==> src/rtl/line_fill_if.sv <==
// line_fill_if: request, victim, memory-beat and allocate signals of the line fill unit.
interface line_fill_if #(
    parameter int DATA_WIDTH    = 32,
    parameter int BLOCK_SIZE    = 32,
    parameter int ADDRESS_WIDTH = 32
);
    localparam int WPB = BLOCK_SIZE / (DATA_WIDTH / 8);
    logic                      req_valid;
    logic                      req_ready;
    logic [ADDRESS_WIDTH-1:0]  req_address;
    logic                      victim_dirty;
    logic [ADDRESS_WIDTH-1:0]  victim_address;
    logic [WPB*DATA_WIDTH-1:0] victim_line;
    logic                      mem_req_valid;
    logic                      mem_req_ready;
    logic                      mem_req_write;
    logic [ADDRESS_WIDTH-1:0]  mem_req_address;
    logic [DATA_WIDTH-1:0]     mem_wdata;
    logic                      mem_rvalid;
    logic [DATA_WIDTH-1:0]     mem_rdata;
    logic                      allocate;
    logic [ADDRESS_WIDTH-1:0]  line_address;
    logic [WPB*DATA_WIDTH-1:0] fetched_line;
    logic                      busy;
    modport slave (
        input  req_valid, req_address, victim_dirty, victim_address, victim_line,
               mem_req_ready, mem_rvalid, mem_rdata,
        output req_ready, mem_req_valid, mem_req_write, mem_req_address, mem_wdata,
               allocate, line_address, fetched_line, busy
    );
    modport master (
        output req_valid, req_address, victim_dirty, victim_address, victim_line,
               mem_req_ready, mem_rvalid, mem_rdata,
        input  req_ready, mem_req_valid, mem_req_write, mem_req_address, mem_wdata,
               allocate, line_address, fetched_line, busy
    );
endinterface

==> src/rtl/line_fill_unit.sv <==
// line_fill_unit: writes back a dirty victim line, fetches the missing line word by word, then allocates it.
module line_fill_unit #(
    parameter int DATA_WIDTH    = 32,
    parameter int BLOCK_SIZE    = 32,
    parameter int ADDRESS_WIDTH = 32
) (
    input logic        clk,
    input logic        reset_n,
    line_fill_if.slave bus
);
    localparam int WPB          = BLOCK_SIZE / (DATA_WIDTH / 8);
    localparam int OFFSET_WIDTH = $clog2(WPB);
    localparam int CW           = OFFSET_WIDTH + 1;
    typedef enum logic [1:0] {IDLE, WRITEBACK, READ, ALLOC} state_t;
    state_t                   state, state_nx;
    logic [CW-1:0]            wcnt, icnt, rcnt;
    logic [ADDRESS_WIDTH-1:0] miss_base, victim_base;
    logic [DATA_WIDTH-1:0]    victim_w [WPB];
    logic [DATA_WIDTH-1:0]    line_w [WPB];
    logic                     accept, issuing, wbeat, rbeat, rcap;
    assign accept  = state == IDLE && bus.req_valid;
    assign issuing = state == READ && icnt < CW'(WPB);
    assign wbeat   = state == WRITEBACK && bus.mem_req_ready;
    assign rbeat   = issuing && bus.mem_req_ready;
    assign rcap    = state == READ && bus.mem_rvalid;
    always_ff @(posedge clk or negedge reset_n) begin
        if (!reset_n) state <= IDLE;
        else state <= state_nx;
    end
    always_ff @(posedge clk or negedge reset_n) begin
        if (!reset_n) begin
            wcnt        <= '0;
            icnt        <= '0;
            rcnt        <= '0;
            miss_base   <= '0;
            victim_base <= '0;
            for (int i = 0; i < WPB; i++) begin
                victim_w[i] <= '0;
                line_w[i]   <= '0;
            end
        end else if (accept) begin
            wcnt        <= '0;
            icnt        <= '0;
            rcnt        <= '0;
            miss_base   <= {bus.req_address[ADDRESS_WIDTH-1:OFFSET_WIDTH], OFFSET_WIDTH'(0)};
            victim_base <= {bus.victim_address[ADDRESS_WIDTH-1:OFFSET_WIDTH], OFFSET_WIDTH'(0)};
            for (int i = 0; i < WPB; i++) victim_w[i] <= bus.victim_line[i*DATA_WIDTH +: DATA_WIDTH];
        end else begin
            if (wbeat) wcnt <= wcnt + CW'(1);
            if (rbeat) icnt <= icnt + CW'(1);
            // Responses are counted separately from issues so they may lag or coincide.
            if (rcap) begin
                line_w[rcnt[OFFSET_WIDTH-1:0]] <= bus.mem_rdata;
                rcnt <= rcnt + CW'(1);
            end
        end
    end
    always_comb begin
        state_nx = state;
        unique case (state)
            IDLE:      if (bus.req_valid) state_nx = bus.victim_dirty ? WRITEBACK : READ;
            WRITEBACK: if (wbeat && wcnt == CW'(WPB - 1)) state_nx = READ;
            READ:      if (rcap && rcnt == CW'(WPB - 1)) state_nx = ALLOC;
            default:   state_nx = IDLE;
        endcase
        bus.req_ready       = state == IDLE;
        bus.busy            = state != IDLE;
        bus.mem_req_valid   = state == WRITEBACK || issuing;
        bus.mem_req_write   = state == WRITEBACK;
        bus.mem_req_address = state == WRITEBACK ? victim_base + ADDRESS_WIDTH'(wcnt) :
                              issuing ? miss_base + ADDRESS_WIDTH'(icnt) : '0;
        bus.mem_wdata       = state == WRITEBACK ? victim_w[wcnt[OFFSET_WIDTH-1:0]] : '0;
        bus.allocate        = state == ALLOC;
        bus.line_address    = miss_base;
        for (int i = 0; i < WPB; i++) bus.fetched_line[i*DATA_WIDTH +: DATA_WIDTH] = line_w[i];
    end
endmodule

==> src/flat_wrapper.sv <==
// flat-port wrapper written by rule: the top's interface ports become plain ports
module line_fill_unit_flat 
#(
    parameter int DATA_WIDTH    = 32,
    parameter int BLOCK_SIZE    = 32,
    parameter int ADDRESS_WIDTH = 32
)
  (clk, reset_n, bus_req_valid, bus_req_address, bus_victim_dirty, bus_victim_address, bus_victim_line, bus_mem_req_ready, bus_mem_rvalid, bus_mem_rdata, bus_req_ready, bus_mem_req_valid, bus_mem_req_write, bus_mem_req_address, bus_mem_wdata, bus_allocate, bus_line_address, bus_fetched_line, bus_busy);
  line_fill_if #(.DATA_WIDTH(DATA_WIDTH), .BLOCK_SIZE(BLOCK_SIZE), .ADDRESS_WIDTH(ADDRESS_WIDTH)) bus_i ();
  input logic clk;
  input logic reset_n;
  input wire logic [$bits(bus_i.req_valid)-1:0] bus_req_valid;
  input wire logic [$bits(bus_i.req_address)-1:0] bus_req_address;
  input wire logic [$bits(bus_i.victim_dirty)-1:0] bus_victim_dirty;
  input wire logic [$bits(bus_i.victim_address)-1:0] bus_victim_address;
  input wire logic [$bits(bus_i.victim_line)-1:0] bus_victim_line;
  input wire logic [$bits(bus_i.mem_req_ready)-1:0] bus_mem_req_ready;
  input wire logic [$bits(bus_i.mem_rvalid)-1:0] bus_mem_rvalid;
  input wire logic [$bits(bus_i.mem_rdata)-1:0] bus_mem_rdata;
  output wire logic [$bits(bus_i.req_ready)-1:0] bus_req_ready;
  output wire logic [$bits(bus_i.mem_req_valid)-1:0] bus_mem_req_valid;
  output wire logic [$bits(bus_i.mem_req_write)-1:0] bus_mem_req_write;
  output wire logic [$bits(bus_i.mem_req_address)-1:0] bus_mem_req_address;
  output wire logic [$bits(bus_i.mem_wdata)-1:0] bus_mem_wdata;
  output wire logic [$bits(bus_i.allocate)-1:0] bus_allocate;
  output wire logic [$bits(bus_i.line_address)-1:0] bus_line_address;
  output wire logic [$bits(bus_i.fetched_line)-1:0] bus_fetched_line;
  output wire logic [$bits(bus_i.busy)-1:0] bus_busy;
  assign bus_i.req_valid = bus_req_valid;
  assign bus_i.req_address = bus_req_address;
  assign bus_i.victim_dirty = bus_victim_dirty;
  assign bus_i.victim_address = bus_victim_address;
  assign bus_i.victim_line = bus_victim_line;
  assign bus_i.mem_req_ready = bus_mem_req_ready;
  assign bus_i.mem_rvalid = bus_mem_rvalid;
  assign bus_i.mem_rdata = bus_mem_rdata;
  assign bus_req_ready = bus_i.req_ready;
  assign bus_mem_req_valid = bus_i.mem_req_valid;
  assign bus_mem_req_write = bus_i.mem_req_write;
  assign bus_mem_req_address = bus_i.mem_req_address;
  assign bus_mem_wdata = bus_i.mem_wdata;
  assign bus_allocate = bus_i.allocate;
  assign bus_line_address = bus_i.line_address;
  assign bus_fetched_line = bus_i.fetched_line;
  assign bus_busy = bus_i.busy;
  line_fill_unit #(.DATA_WIDTH(DATA_WIDTH), .BLOCK_SIZE(BLOCK_SIZE), .ADDRESS_WIDTH(ADDRESS_WIDTH)) u_core (.clk(clk), .reset_n(reset_n), .bus(bus_i));
endmodule
==> config.mk <==
export PLATFORM = asap7
export DESIGN_NAME = line_fill_unit_flat
export DESIGN_NICKNAME = d
export VERILOG_FILES = /design/src/rtl/line_fill_if.sv /design/src/rtl/line_fill_unit.sv /design/src/flat_wrapper.sv
export SDC_FILE = /design/constraint.sdc
export NUM_CORES = 1
export LEC_CHECK = 0
export BUFFER_PORTS_ARGS = -buffer_cell BUFx2_ASAP7_75t_R
export CORE_ASPECT_RATIO = 2
export CORE_MARGIN = 1
export CORE_UTILIZATION = 32
export CORNER = TC
export DETAILED_ROUTE_END_ITERATION = 7
export HOLD_SLACK_MARGIN = 12.0
export PLACE_DENSITY_LB_ADDON = 0.12
export SLEW_MARGIN = 20
export SYNTH_ARGS = -nofsm -noshare
export SYNTH_HDL_FRONTEND = slang
export SYNTH_SLANG_ARGS = --single-unit
==> constraint.sdc <==
# times in ps, capacitances in fF
create_clock -name clk -period 260 [get_ports clk]
set_input_delay 13 -clock clk [delete_from_list [all_inputs] [get_ports clk]]
set_output_delay 13 -clock clk [all_outputs]
set_load 0.5 [all_outputs]
# ---- Word-level counts from Yosys, hierarchy flattened
# Index checks and enable logic that the tools add are counted.
dict set report word_totals {
  ff_bits 584
  latchBits 0
  ram_bits 0
  mem_bits_ro 0
  inputBits 358
  out_inout_bits 357
  elab_cells 78
  mem_count 0
}
dict set report classes {
  n_addsub 5
  multipliers 0
  div 0
  order_cmp 4
  eq_ne 8
  shifts 0
  mux 20
  bitwise 3
  reduce_logical 16
}
# op n
set op_table {}
lappend op_table {{256-bit bitwise mux} 1}
lappend op_table {{32-bit two-way mux} 6}
lappend op_table {{32-bit binary-select mux with 3-bit select} 1}
lappend op_table {{32-bit demux with 3-bit select} 1}
lappend op_table {{32-bit by 4-bit adder with 32-bit output} 2}
lappend op_table {{4-bit two-way mux} 6}
lappend op_table {{4-bit by 1-bit adder with 4-bit output (second input constant)} 3}
lappend op_table {{4-bit by 3-bit equality test with 1-bit output (second input constant)} 2}
lappend op_table {{4-bit >= comparator (second input constant)} 2}
lappend op_table {{1-bit logical AND} 8}
lappend op_table {{2-bit two-way mux} 4}
lappend op_table {{3-bit inverter with 4-bit output} 2}
lappend op_table {{2-bit nonzero test} 4}
lappend op_table {{2-bit one-hot mux with 3 select lines} 1}
lappend op_table {{2-bit equality test (second input constant)} 2}
lappend op_table {{4-bit by 1-bit less-than comparator with 1-bit output (second input constant)} 1}
lappend op_table {{4-bit less-than comparator (second input constant)} 1}
lappend op_table {{2-bit inequality test (second input constant)} 2}
lappend op_table {{3-bit AND reduction} 1}
lappend op_table {{2-bit by 1-bit equality test with 1-bit output (second input constant)} 1}
lappend op_table {{2-bit zero test} 1}
lappend op_table {{2-bit by 1-bit inequality test with 1-bit output (second input constant)} 1}
lappend op_table {{2-bit AND reduction} 1}
lappend op_table {{1-bit logical OR} 1}
lappend op_table {{1-bit inverter} 1}

# ---- Depth between registers and ports, before layout
# Gate-level depths: netlist (run 1).
dict set report depth {
  word_depth 6
  depth_mapped 8
  mapped_depth_nobuf 5
}

# ---- Worst setup path before layout (run 1)
# Ideal clock, no wire load.
dict set report synth_timing {
  path_kind {reg2out}
  from {register u_core.victim_base[3]}
  to {output port bus_mem_req_address[30]}
  t_arrival_ps 284.3
  t_required_ps 247.0
  slack_ps -37.3
  path_stages_with_launch 6
  n_path_buf 0
  cell_sequence {DFFASRHQNx1 OR4x1 OR3x1 OR4x1 XOR2x2 AO32x1}
}
dict set report synth_via {
  elab_chain_len 2
}
# item line_no
set synth_lines {}
lappend synth_lines {{from (decl)} line_fill_unit.sv:17} ;# logic [ADDRESS_WIDTH-1:0] miss_base, victim_base;
lappend synth_lines {{from (signal assigned)} line_fill_unit.sv:46} ;# victim_base <= {bus.victim_address[ADDRESS_WIDTH-1:OFFSET_WIDTH], OFFSET_WIDTH'(0)};
lappend synth_lines {{32-bit by 4-bit adder with 32-bit output} line_fill_unit.sv:70} ;# bus.mem_req_address = state == WRITEBACK ? victim_base + ADDRESS_WIDTH'(wcnt) :
lappend synth_lines {{32-bit two-way mux} line_fill_unit.sv:70}
lappend synth_lines {{to (decl)} flat_wrapper.sv:23} ;# output wire logic [$bits(bus_i.mem_req_address)-1:0] bus_mem_req_address;
# No other way between the ends.

# ---- Final worst setup path (run 1)
dict set report layout_timing {
  from {register u_core.victim_base[27]}
  to {output port bus_mem_req_address[31]}
}
# Same word-level chain as after synthesis.

==> metrics.yaml, run 1 <==
clock_tree:
  cts_buffers: 30
  clock_latency_ps: 92
  ctsRootBufferMaster: "BUFx16f"
  cts_num_sinks: 584
  htree_num_levels: 1
  clockBufferDepth: 3
  cts.reportedPaths.clkPinSlew_ps: 17
  tritoncts: "done"
yosys:
  ys_async_sr_fraction_pct: 100
  synthTopCellsByArea: "DFFASRHQNx1, AO21x1, NOR2x1"
  synth-seq-area-share_pct: 54.1
  synth.avg_cell_area_um2: 0.141
  synth-main-ff-cell: "DFFASRHQNx1"
  yosysTopAreaCell: "DFFASRHQNx1"
  netlist.area_leader.share_pct: 54.1
  yosys-top-cells-count: "DFFASRHQNx1, AO21x1, INVx1, NOR2x1, BUFx2"
  yosysMostFrequentCell: "DFFASRHQNx1"
  synth.distinct_cells: 28
  synthesis.instances: 2893
  synth_warnings: 1
  ys_ff_latch: 584
  syn_area_um2: 409
hold_path:
  holdPathEnd: "u_core.victim_base[29]"
  min_from: "bus_victim_address[29]"
  hold_depth: 6
  holdCritPathClass: "in -> reg"
setup_path:
  path_class: "reg -> out"
  crit_fanout: 4
  cp_slowest_stage_delay_ps: 61
  start_kind: "flip-flop"
  crit_arrival_ps: 392
  cp.required_ps: 247
  cpMaxStageDelayCell: "DFFASRHQNx1"
  r2r-end: "u_core.victim_w[16]"
  cp_cell_sequence: "OR4x1 > OR5x1 > OR4x1 > BUFx3 > OAI21x1 > AO32x1 > BUFx3"
  crit_path_start: "u_core.victim_base[27]"
  reg2reg_slack_ps: -77
  crit-reg2reg-launch: "u_core.state[0]"
  rr_worst_depth: 11
  end_kind: "primary output"
drt:
  post-route-drc-count: 0
  ant_nets: 0
  wire_per_inst_um: 2.47
  vias_per_cell: 6.24
  drt_first_pass_iters: 4
  wl_m2_mm: 5.21
  first_iter_violations: 899
  wl_m4_mm: 1.78
  wl_m3_mm: 8.49
  wl_mm: 16.1
  highest_layer: "M5"
  via_count: 40669
sta:
  fin_crit_sh_pct: 156
  timing.fmax_mhz: 2470
  rsz0062_at_grt: "yes"
  finalHoldViolCount: 0
  setup_violations: 653
  setup_slack_ps: -145
  worst_pin_slew_ps: 134
  finalCriticalPeriod_ps: 405
  drv_slew: 0
  finClkSkew_ps: 10.5
  maxSlewHeadroom_pct: 58.0
cells_and_area:
  diodes: 0
  fillers: 6243
  layout.nets: 6394
  syn_to_final_growth_pct: 68.5
  fin_util_pct: 54.4
  ff_latch_area_um2: 221
  multi_input_area_um2: 159
  layout.cells.non_filler: 6521
  drive_above_1_share_pct: 52.4
outcome:
  status: "finished, violations left"
  violations: "setup timing"
floorplanning:
  io_pins: 715
  core_um2: 1270
  fp.dieW_um: 27.3
  core.rowCount: 186
  start_util_pct: 32.3
  die-area_um2: 1430
  fp.dieH_um: 52.6
flow_run:
  cap_violations: 0
global_route:
  grt-ovfl-total: 0
  grt_first_pass_wirelength_mm: 20.8
  grt_max_degree: 60
  grt_pass1_vias: 33671
  gr-usage-all-layers_pct: 11.7
placement:
  placed_cells: 4708
  hpwl_mm: 10.1
  port_buffers: 705
  gp_congestion: 0.588
power:
  power_uw: 15800
  powerDensity_nw_per_um2: 22900
  vdd_drop_max_mv: 10.3
  p_leak_uw: 0.576
worst max-delay path: cells and delay by family (launching register included):
family / cells / cell delay [ps]
simple gates: 3 / 142
compound gates: 2 / 45
buf+inv: 2 / 48
flops: 1 / 61
layout make-up:
| cell class | count | area share, % |
|---|---|---|
| tie cells | 587 | 3.73 |
| multi-input cells | 1682 | 23.1 |
| inverters | 428 | 2.73 |
| clock inverters | 7 | 0.157 |
| flip-flops and latches | 584 | 32.1 |
| repair buffers | 2723 | 34.0 |
| well taps | 466 | 1.97 |
| clock buffers | 44 | 2.20 |
per-stage QoR:
| step | area [um^2] | setup TNS (ps) | worst slack (ps) | hold WS, ps |
|---|---|---|---|---|
| 2_1_floorplan | 436 | -463 | -34.7 | -8.16 |
| 3_3_place_gp | 515 | -6108 | -64.1 | 20.3 |
| 3_5_place_dp | 515 | -6922 | -63.2 | 17.4 |
| 4_1_cts | 623 | -31193 | -163 | -38.7 |
| 5_1_grt | 689 | -41955 | -165 | 13.1 |
| 6_report | 689 | -37361 | -145 | 16.4 |
per-layer routing:
metal	global-route usage (%)	up-vias
M4	3.31	375
M1	-	14927
M2	25.2	22387
M6	0	0
M3	26.1	2980
M7	0	-
M5	2.31	0
how the worst max path moves through the flow:
stage | cells after the start | end | slack (ps)
global placement | 7 | bus_mem_req_address[18] | -64
finish | 7 | bus_mem_req_address[31] | -145
CTS | 7 | bus_mem_req_address[18] | -163
detailed placement | 7 | bus_mem_req_address[18] | -63
floorplan | 5 | bus_mem_req_address[30] | -35
global route | 8 | bus_mem_req_address[19] | -165
sequential cells by signal (all words and copies together), names as in the netlist:
name	count
u_core.state	2
u_core.icnt	4
u_core.bus.line_address	29
u_core.bus.fetched_line	256
u_core.wcnt	4
u_core.rcnt	4
u_core.victim_base	29
u_core.victim_w	256
cells in the final DEF (no fill, tap or decap), types with 4 or more instances in the layout:
master | netlist | final
NAND2x2 | 0 | 17
AND2x2 | 164 | 146
BUFx24 | 0 | 30
INVx1 | 428 | 423
OA211x2 | 129 | 129
BUFx10 | 0 | 8
DFFASRHQNx1 | 584 | 584
BUFx2 | 170 | 2255
BUFx8 | 0 | 8
AO21x1 | 573 | 573
OAI21x1 | 20 | 20
NOR2x1 | 416 | 374
NOR2x2 | 1 | 43
OR2x2 | 13 | 12
OR4x1 | 23 | 23
OR5x1 | 7 | 7
BUFx12f | 0 | 109
BUFx16f | 0 | 8
AO32x1 | 27 | 27
BUFx4f | 0 | 19
OR3x1 | 89 | 79
BUFx6f | 0 | 111
INVx3 | 0 | 5
XOR2x2 | 8 | 8
AND3x1 | 46 | 41
OR3x2 | 0 | 10
INVx2 | 0 | 4
BUFx4 | 0 | 8
NAND2x1 | 150 | 133
AND2x4 | 0 | 18
TIEHIx1 | 1 | 584
BUFx3 | 27 | 211
report_power, final:
part           internal, uW  switching (uW)  total, uW
Clock                  1310             963       2270
Combinational          4590            3420       8010
Sequential             4540             957       5500
Total                 10400            5340      15800
logic make-up after synthesis:
| family | Yosys count | synth area share (%) |
|---|---|---|
| and+or+nand+nor | 911 | 19.6 |
| buffers and inverters | 625 | 8.18 |
| other | 2 | 0.0214 |
| xor gates and xnor gates | 11 | 0.431 |
| AOI/OAI and AO/OA | 760 | 17.6 |
| DFF | 584 | 54.1 |
timing repair:
action	in CTS	in global routing
hold buffers	969	635
setup endpoints to repair	593	653
gates cloned	43	36
setup buffers	43	48
resized for setup	282	225
hold endpoints to repair	938	271
pin swaps	132	89
Note: power is estimated with default switching activity, not from simulation.
==> inputs of run 2 (changes only) <==
- CELL_PAD_IN_SITES_DETAIL_PLACEMENT: not set -> 0
- CELL_PAD_IN_SITES_GLOBAL_PLACEMENT: not set -> 2
==> run 2 against run 1 <==
The flow still finishes with violations (setup timing). Worst setup slack got worse by 5.3 ps. Register-to-register slack improved by 5 ps. Flip-flop and latch count unchanged. Routed wire length increased by 2.2%. Combinational power increased by 13%. Cell area increased by 6.4%. Cell count increased by 1.3%. Non-clock buffer count increased by 83. Via count decreased by 0.18%. Die area unchanged. Critical path type unchanged.
==> metrics.yaml, run 2 (synthesis gave the netlist of run 1 again) <==
outcome:
  status: "finished, violations left"
  violations: "setup timing"
drt:
  vias_per_cell: 6.14
  ant_nets: 0
  wire_per_inst_um: 2.49
  wl_m3_mm: 8.83
  first_iter_violations: 718
  post-route-drc-count: 0
  highest_layer: "M7"
  drt_first_pass_iters: 4
  wl_m2_mm: 5.48
  wl_mm: 16.4
  via_count: 40595
  wl_m4_mm: 1.63
setup_path:
  cpMaxStageDelayCell: "DFFASRHQNx1"
  path_class: "reg -> out"
  start_kind: "flip-flop"
  critical-path-top-delay-family: "simple AND/OR/NAND/NOR gates"
  path_buf_inv: 3
  cp.required_ps: 247
  end_kind: "primary output"
  cp_slowest_stage_delay_ps: 62
  crit_fanout: 6
  cp_cell_sequence: "OR4x2 > OR3x2 > BUFx6f > BUFx4f > OR3x1 > NAND2x1 > AO32x1 > BUFx3"
  crit_arrival_ps: 398
floorplanning:
  core.rowCount: 186
  start_util_pct: 32.3
  core_um2: 1270
  fp.dieH_um: 52.6
  fp.dieW_um: 27.3
  io_pins: 715
  die-area_um2: 1430
clock_tree:
  ctsRootBufferMaster: "BUFx16f"
  htree_num_levels: 1
  cts_buffers: 30
  clockBufferDepth: 3
  cts.reportedPaths.clkPinSlew_ps: 19
  cts_num_sinks: 584
  tritoncts: "done"
  clock_latency_ps: 89
cells_and_area:
  diodes: 0
  layout_commonest_cell: "BUFx2"
  fin_util_pct: 57.9
  layout_common_cells: "BUFx2, DFFASRHQNx1, TIEHIx1"
  layout.nets: 6477
  drive_above_1_share_pct: 57.3
  syn_to_final_growth_pct: 79.3
  fin_area_um2: 734
placement:
  postPlaceCellArea_um2: 516
  port_buffers: 705
  hpwl_mm: 10.5
  post-place-ws_ps: -77.7
  gp_congestion: 0.582
sta:
  finalHoldViolCount: 0
  finClkSkew_ps: 7.14
  maxSlewHeadroom_pct: 28.1
  setup_violations: 653
  fin_crit_sh_pct: 158
  drv_slew: 0
  timing.fmax_mhz: 2430
  worst_pin_slew_ps: 230
  rsz0062_at_grt: "yes"
  setup_slack_ps: -151
  finalCriticalPeriod_ps: 411
power:
  p_leak_uw: 0.665
  power_uw: 17000
  vdd_drop_max_mv: 9.75
  powerDensity_nw_per_um2: 23200
global_route:
  grt-ovfl-total: 0
  grt_pass1_vias: 34010
  grt_max_degree: 92
  grt_first_pass_wirelength_mm: 21.5
  gr-usage-all-layers_pct: 12.3
hold_path:
  holdCritPathClass: "in -> reg"
flow_run:
  cap_violations: 0
## run 2: cell types whose count changed in the layout (fill, tap and decap cells not counted), moves of 6 or more
cell | before | now
AND2x4 | 18 | 55
NOR2x1 | 374 | 139
BUFx12f | 109 | 206
OR3x2 | 10 | 19
NOR2x2 | 43 | 278
BUFx2 | 2255 | 2235
AND2x2 | 146 | 109
OR3x1 | 79 | 70
NAND2x1 | 133 | 127
NAND2x2 | 17 | 23
## run 2: metal layers
metal	GRT usage, %	vias to the layer above
M1	-	15096
M2	25.7	22691
M3	27.6	2460
M4	3.86	334
M5	2.35	10
M6	0	4
M7	0	-
## run 2: path summary, 6_finish.rpt
path / start / endpoint / slack (ps) / cells past startpoint
max in group asynchronous: reset_n / u_core.bus.fetched_line[221] / 62 / 6
hold / removal: bus_req_address[10] / u_core.bus.line_address[10] / 14 / 6
min in group asynchronous: reset_n / u_core.victim_w[225] / 22 / 5
setup reg to reg: u_core.state[1] / u_core.victim_base[18] / -73 / 12
hold reg to reg: u_core.victim_w[167] / u_core.victim_w[167] / 68 / 2
setup / recovery: u_core.victim_base[4] / bus_mem_req_address[24] / -151 / 8
## run 2: layout make-up
cell class,instances,area [um^2]
timing repair buffer,2806,261
multi-input combinational,1682,176
clock buffer,42,15.2
tap,466,13.6
fill,6686,533
sequential,584,221
tie,587,25.7
clock inverter,12,1.98
inverter,428,18.9
## run 2: power by group
group | total, uW | switching (uW) | internal [uW] | leakage [uW]
Clock | 2350 | 1010 | 1340 | 0.0262
Sequential | 5670 | 1130 | 4540 | 0.102
Combinational | 9030 | 3690 | 5340 | 0.537
Total | 17000 | 5830 | 11200 | 0.665
## run 2: worst min-delay path: cells and delay by family
family                 cells  cell delay, ps
AND/OR/NAND/NOR            1              19
buffers and inverters      4              70
AO/OA/AOI/OAI              1              17
## run 2: what timing repair did
| action | CTS | global route |
|---|---|---|
| setup buffers | 58 | 87 |
| hold buffers | 980 | 610 |
| pin swaps | 148 | 141 |
| endpoints found under the setup margin | 506 | 653 |
| gates cloned | 64 | 54 |
| endpoints found under the hold margin | 1163 | 261 |
| gates resized for setup | 501 | 582 |
## run 2: per-stage QoR
step,cells,hold slack [ps],setup TNS (ps)
after detailed placement,4717,23.0,-4463
after CTS,5873,-37.4,-27810
after floorplan,3478,-8.16,-463
after global placement,4717,21.3,-4463
after global routing,6607,12.3,-44646
final,6607,13.9,-37718
==> inputs of run 3 (changes only) <==
- ABC_AREA: not set -> 0
- CORE_ASPECT_RATIO: 2 -> not set
==> run 3 against run 2 <==
The run still ends with setup timing unresolved. Register-to-register slack got worse by 15 ps. Cell area fell by 0.94%. Clock-buffer cell count rose by 9. Sequential power barely moved. Worst setup slack improved by 8.2 ps. Via count rose by 3.3%. Routed wire length rose by 0.68%. Flip-flop and latch count did not move. Cell count fell by 1.1%. Largest cell class unchanged. Largest power group unchanged.
==> metrics.yaml, run 3 (synthesis gave the netlist of run 1 again) <==
hold_path:
  holdCritPathClass: "in -> reg"
  min_from: "bus_victim_line[243]"
floorplanning:
  fp.dieW_um: 37.8
  fp.dieH_um: 37.8
  start_util_pct: 32.2
  core_um2: 1270
  io_pins: 715
  core.rowCount: 132
  die-area_um2: 1430
power:
  vdd_drop_max_mv: 8.37
  switching_share_pct: 34.7
  clkPwrFrac_pct: 12.6
  combPwrFrac_pct: 53.2
  p_int_uw: 10800
  p_leak_uw: 0.655
  powerDensity_nw_per_um2: 22800
  p_sw_uw: 5760
  seq_power_share_pct: 34.2
clock_tree:
  cts.reportedPaths.clkPinSlew_ps: 16
  cts_num_sinks: 584
  cts_buffers: 36
  tritoncts: "done"
  clock_latency_ps: 96
  clockBufferDepth: 3
  ctsRootBufferMaster: "BUFx8"
  htree_num_levels: 2
cells_and_area:
  layout.nets: 6536
  fillers: 6631
  diodes: 0
  layout_common_cells: "BUFx2, DFFASRHQNx1, TIEHIx1"
  drive_above_1_share_pct: 56.9
  syn_to_final_growth_pct: 77.6
  layout.cells.non_filler: 6534
  fin_util_pct: 57.1
  layout_commonest_cell: "BUFx2"
drt:
  wl_mm: 16.5
  drt_first_pass_iters: 5
  ant_nets: 0
  via_count: 41916
  wl_m4_mm: 1.59
  wl_m3_mm: 8.27
  wl_m2_mm: 6.06
  post-route-drc-count: 0
  vias_per_cell: 6.42
  wire_per_inst_um: 2.53
  first_iter_violations: 879
sta:
  worst_pin_slew_ps: 198
  finalHoldViolCount: 0
  hold_ws_ps: 18.5
  setup_slack_ps: -142
  maxSlewHeadroom_pct: 38.2
  finalCriticalPeriod_ps: 402
  setup_violations: 651
  fin_crit_sh_pct: 155
  fin_setup_tns_ps: -37232
  rsz0062_at_grt: "yes"
  finClkSkew_ps: 8.03
  timing.fmax_mhz: 2480
  drv_slew: 0
setup_path:
  crit_path_start: "u_core.victim_base[5]"
  cp.required_ps: 247
  crit_fanout: 5
  crit_arrival_ps: 389
  path_class: "reg -> out"
  end_kind: "primary output"
  start_kind: "flip-flop"
  crit-reg2reg-launch: "u_core.state[1]"
outcome:
  violations: "setup timing"
  status: "finished, violations left"
placement:
  placed_cells: 4578
  gp_congestion: 0.584
  hpwl_mm: 10.2
  port_buffers: 705
global_route:
  grt-ovfl-total: 0
  grt_first_pass_wirelength_mm: 21.0
  grt_max_degree: 81
  gr-usage-all-layers_pct: 12.0
  grt_pass1_vias: 33970
flow_run:
  cap_violations: 0
-- run 3: cell count changes in the layout (fill, tap and decap cells not counted), moves of 10 or more --
cell,previous run,this run
NOR2x2,278,255
NOR2x1,139,162
BUFx2,2235,2300
NAND2x1,127,141
OR3x2,19,5
OR3x1,70,85
BUFx4,5,15
BUFx24,33,1
BUFx16f,13,36
AND2x2,109,61
NAND2x2,23,9
AND2x4,55,103
-- run 3: worst paths after layout --
path / cells after the start / endpoint / slack (ps)
max reg2reg: 11 / u_core.bus.fetched_line[228] / -88
max in group asynchronous: 8 / u_core.bus.fetched_line[148] / 54
max: 7 / bus_mem_req_address[21] / -142
min: 7 / u_core.victim_w[19] / 19
min reg2reg: 2 / u_core.victim_w[59] / 68
min in group asynchronous: 6 / u_core.bus.fetched_line[209] / 29
-- run 3: what timing repair did --
action	CTS	global route
endpoints found under the setup margin	563	650
endpoints found under the hold margin	1158	277
setup buffers	53	73
cloned	72	60
hold buffers	955	702
resized for setup	509	576
pin swaps	96	122
-- run 3: layout make-up --
type / instances / area [um^2] / share of cell area (%)
Clock buffer: 51 / 13.4 / 1.85
Clock inverter: 12 / 0.948 / 0.130
Inverter: 428 / 18.9 / 2.59
Multi-Input combinational cell: 1683 / 177 / 24.3
Sequential cell: 584 / 221 / 30.5
Tap cell: 331 / 9.65 / 1.33
Tie cell: 587 / 25.7 / 3.53
Timing Repair Buffer: 2858 / 260 / 35.8
-- run 3: metal layers --
| layer | track usage (%) | part of all wire, % | up-vias |
|---|---|---|---|
| M1 | - | - | 15219 |
| M5 | 3.10 | 3.7 | 6 |
| M3 | 23.8 | 50 | 2876 |
| M6 | 0 | 0 | 0 |
| M4 | 2.99 | 9.6 | 477 |
| M2 | 29.0 | 37 | 23338 |
| M7 | 0 | 0 | - |
-- run 3: power groups by stage --
| stage | Clock (uW) | Sequential (uW) | Combinational [uW] |
|---|---|---|---|
| finish | 2100 | 5680 | 8830 |
| global route | 2190 | 5750 | 9190 |
| CTS | 2120 | 5520 | 7720 |
| detailed placement | 0 | 5520 | 6420 |
| global placement | 0 | 5520 | 6410 |
| floorplan | 0 | 5440 | 4200 |
-- run 3: stage by stage --
step,setup WS (ps),instance area [um^2],power [uW]
6_report,-142,727,16600
5_1_grt,-158,727,17100
4_1_cts,-151,633,15400
3_5_place_dp,-54.0,511,11900
3_3_place_gp,-56.5,511,11900
2_1_floorplan,-34.7,436,9640
-- run 3: worst max-delay path, cell delays in order (launching register included) --
cell	delay, ps
DFFASRHQNx1	61
OR4x1	49
OR3x2	47
BUFx3	26
OR3x1	36
XOR2x2	37
AO21x1	18
BUFx3	17
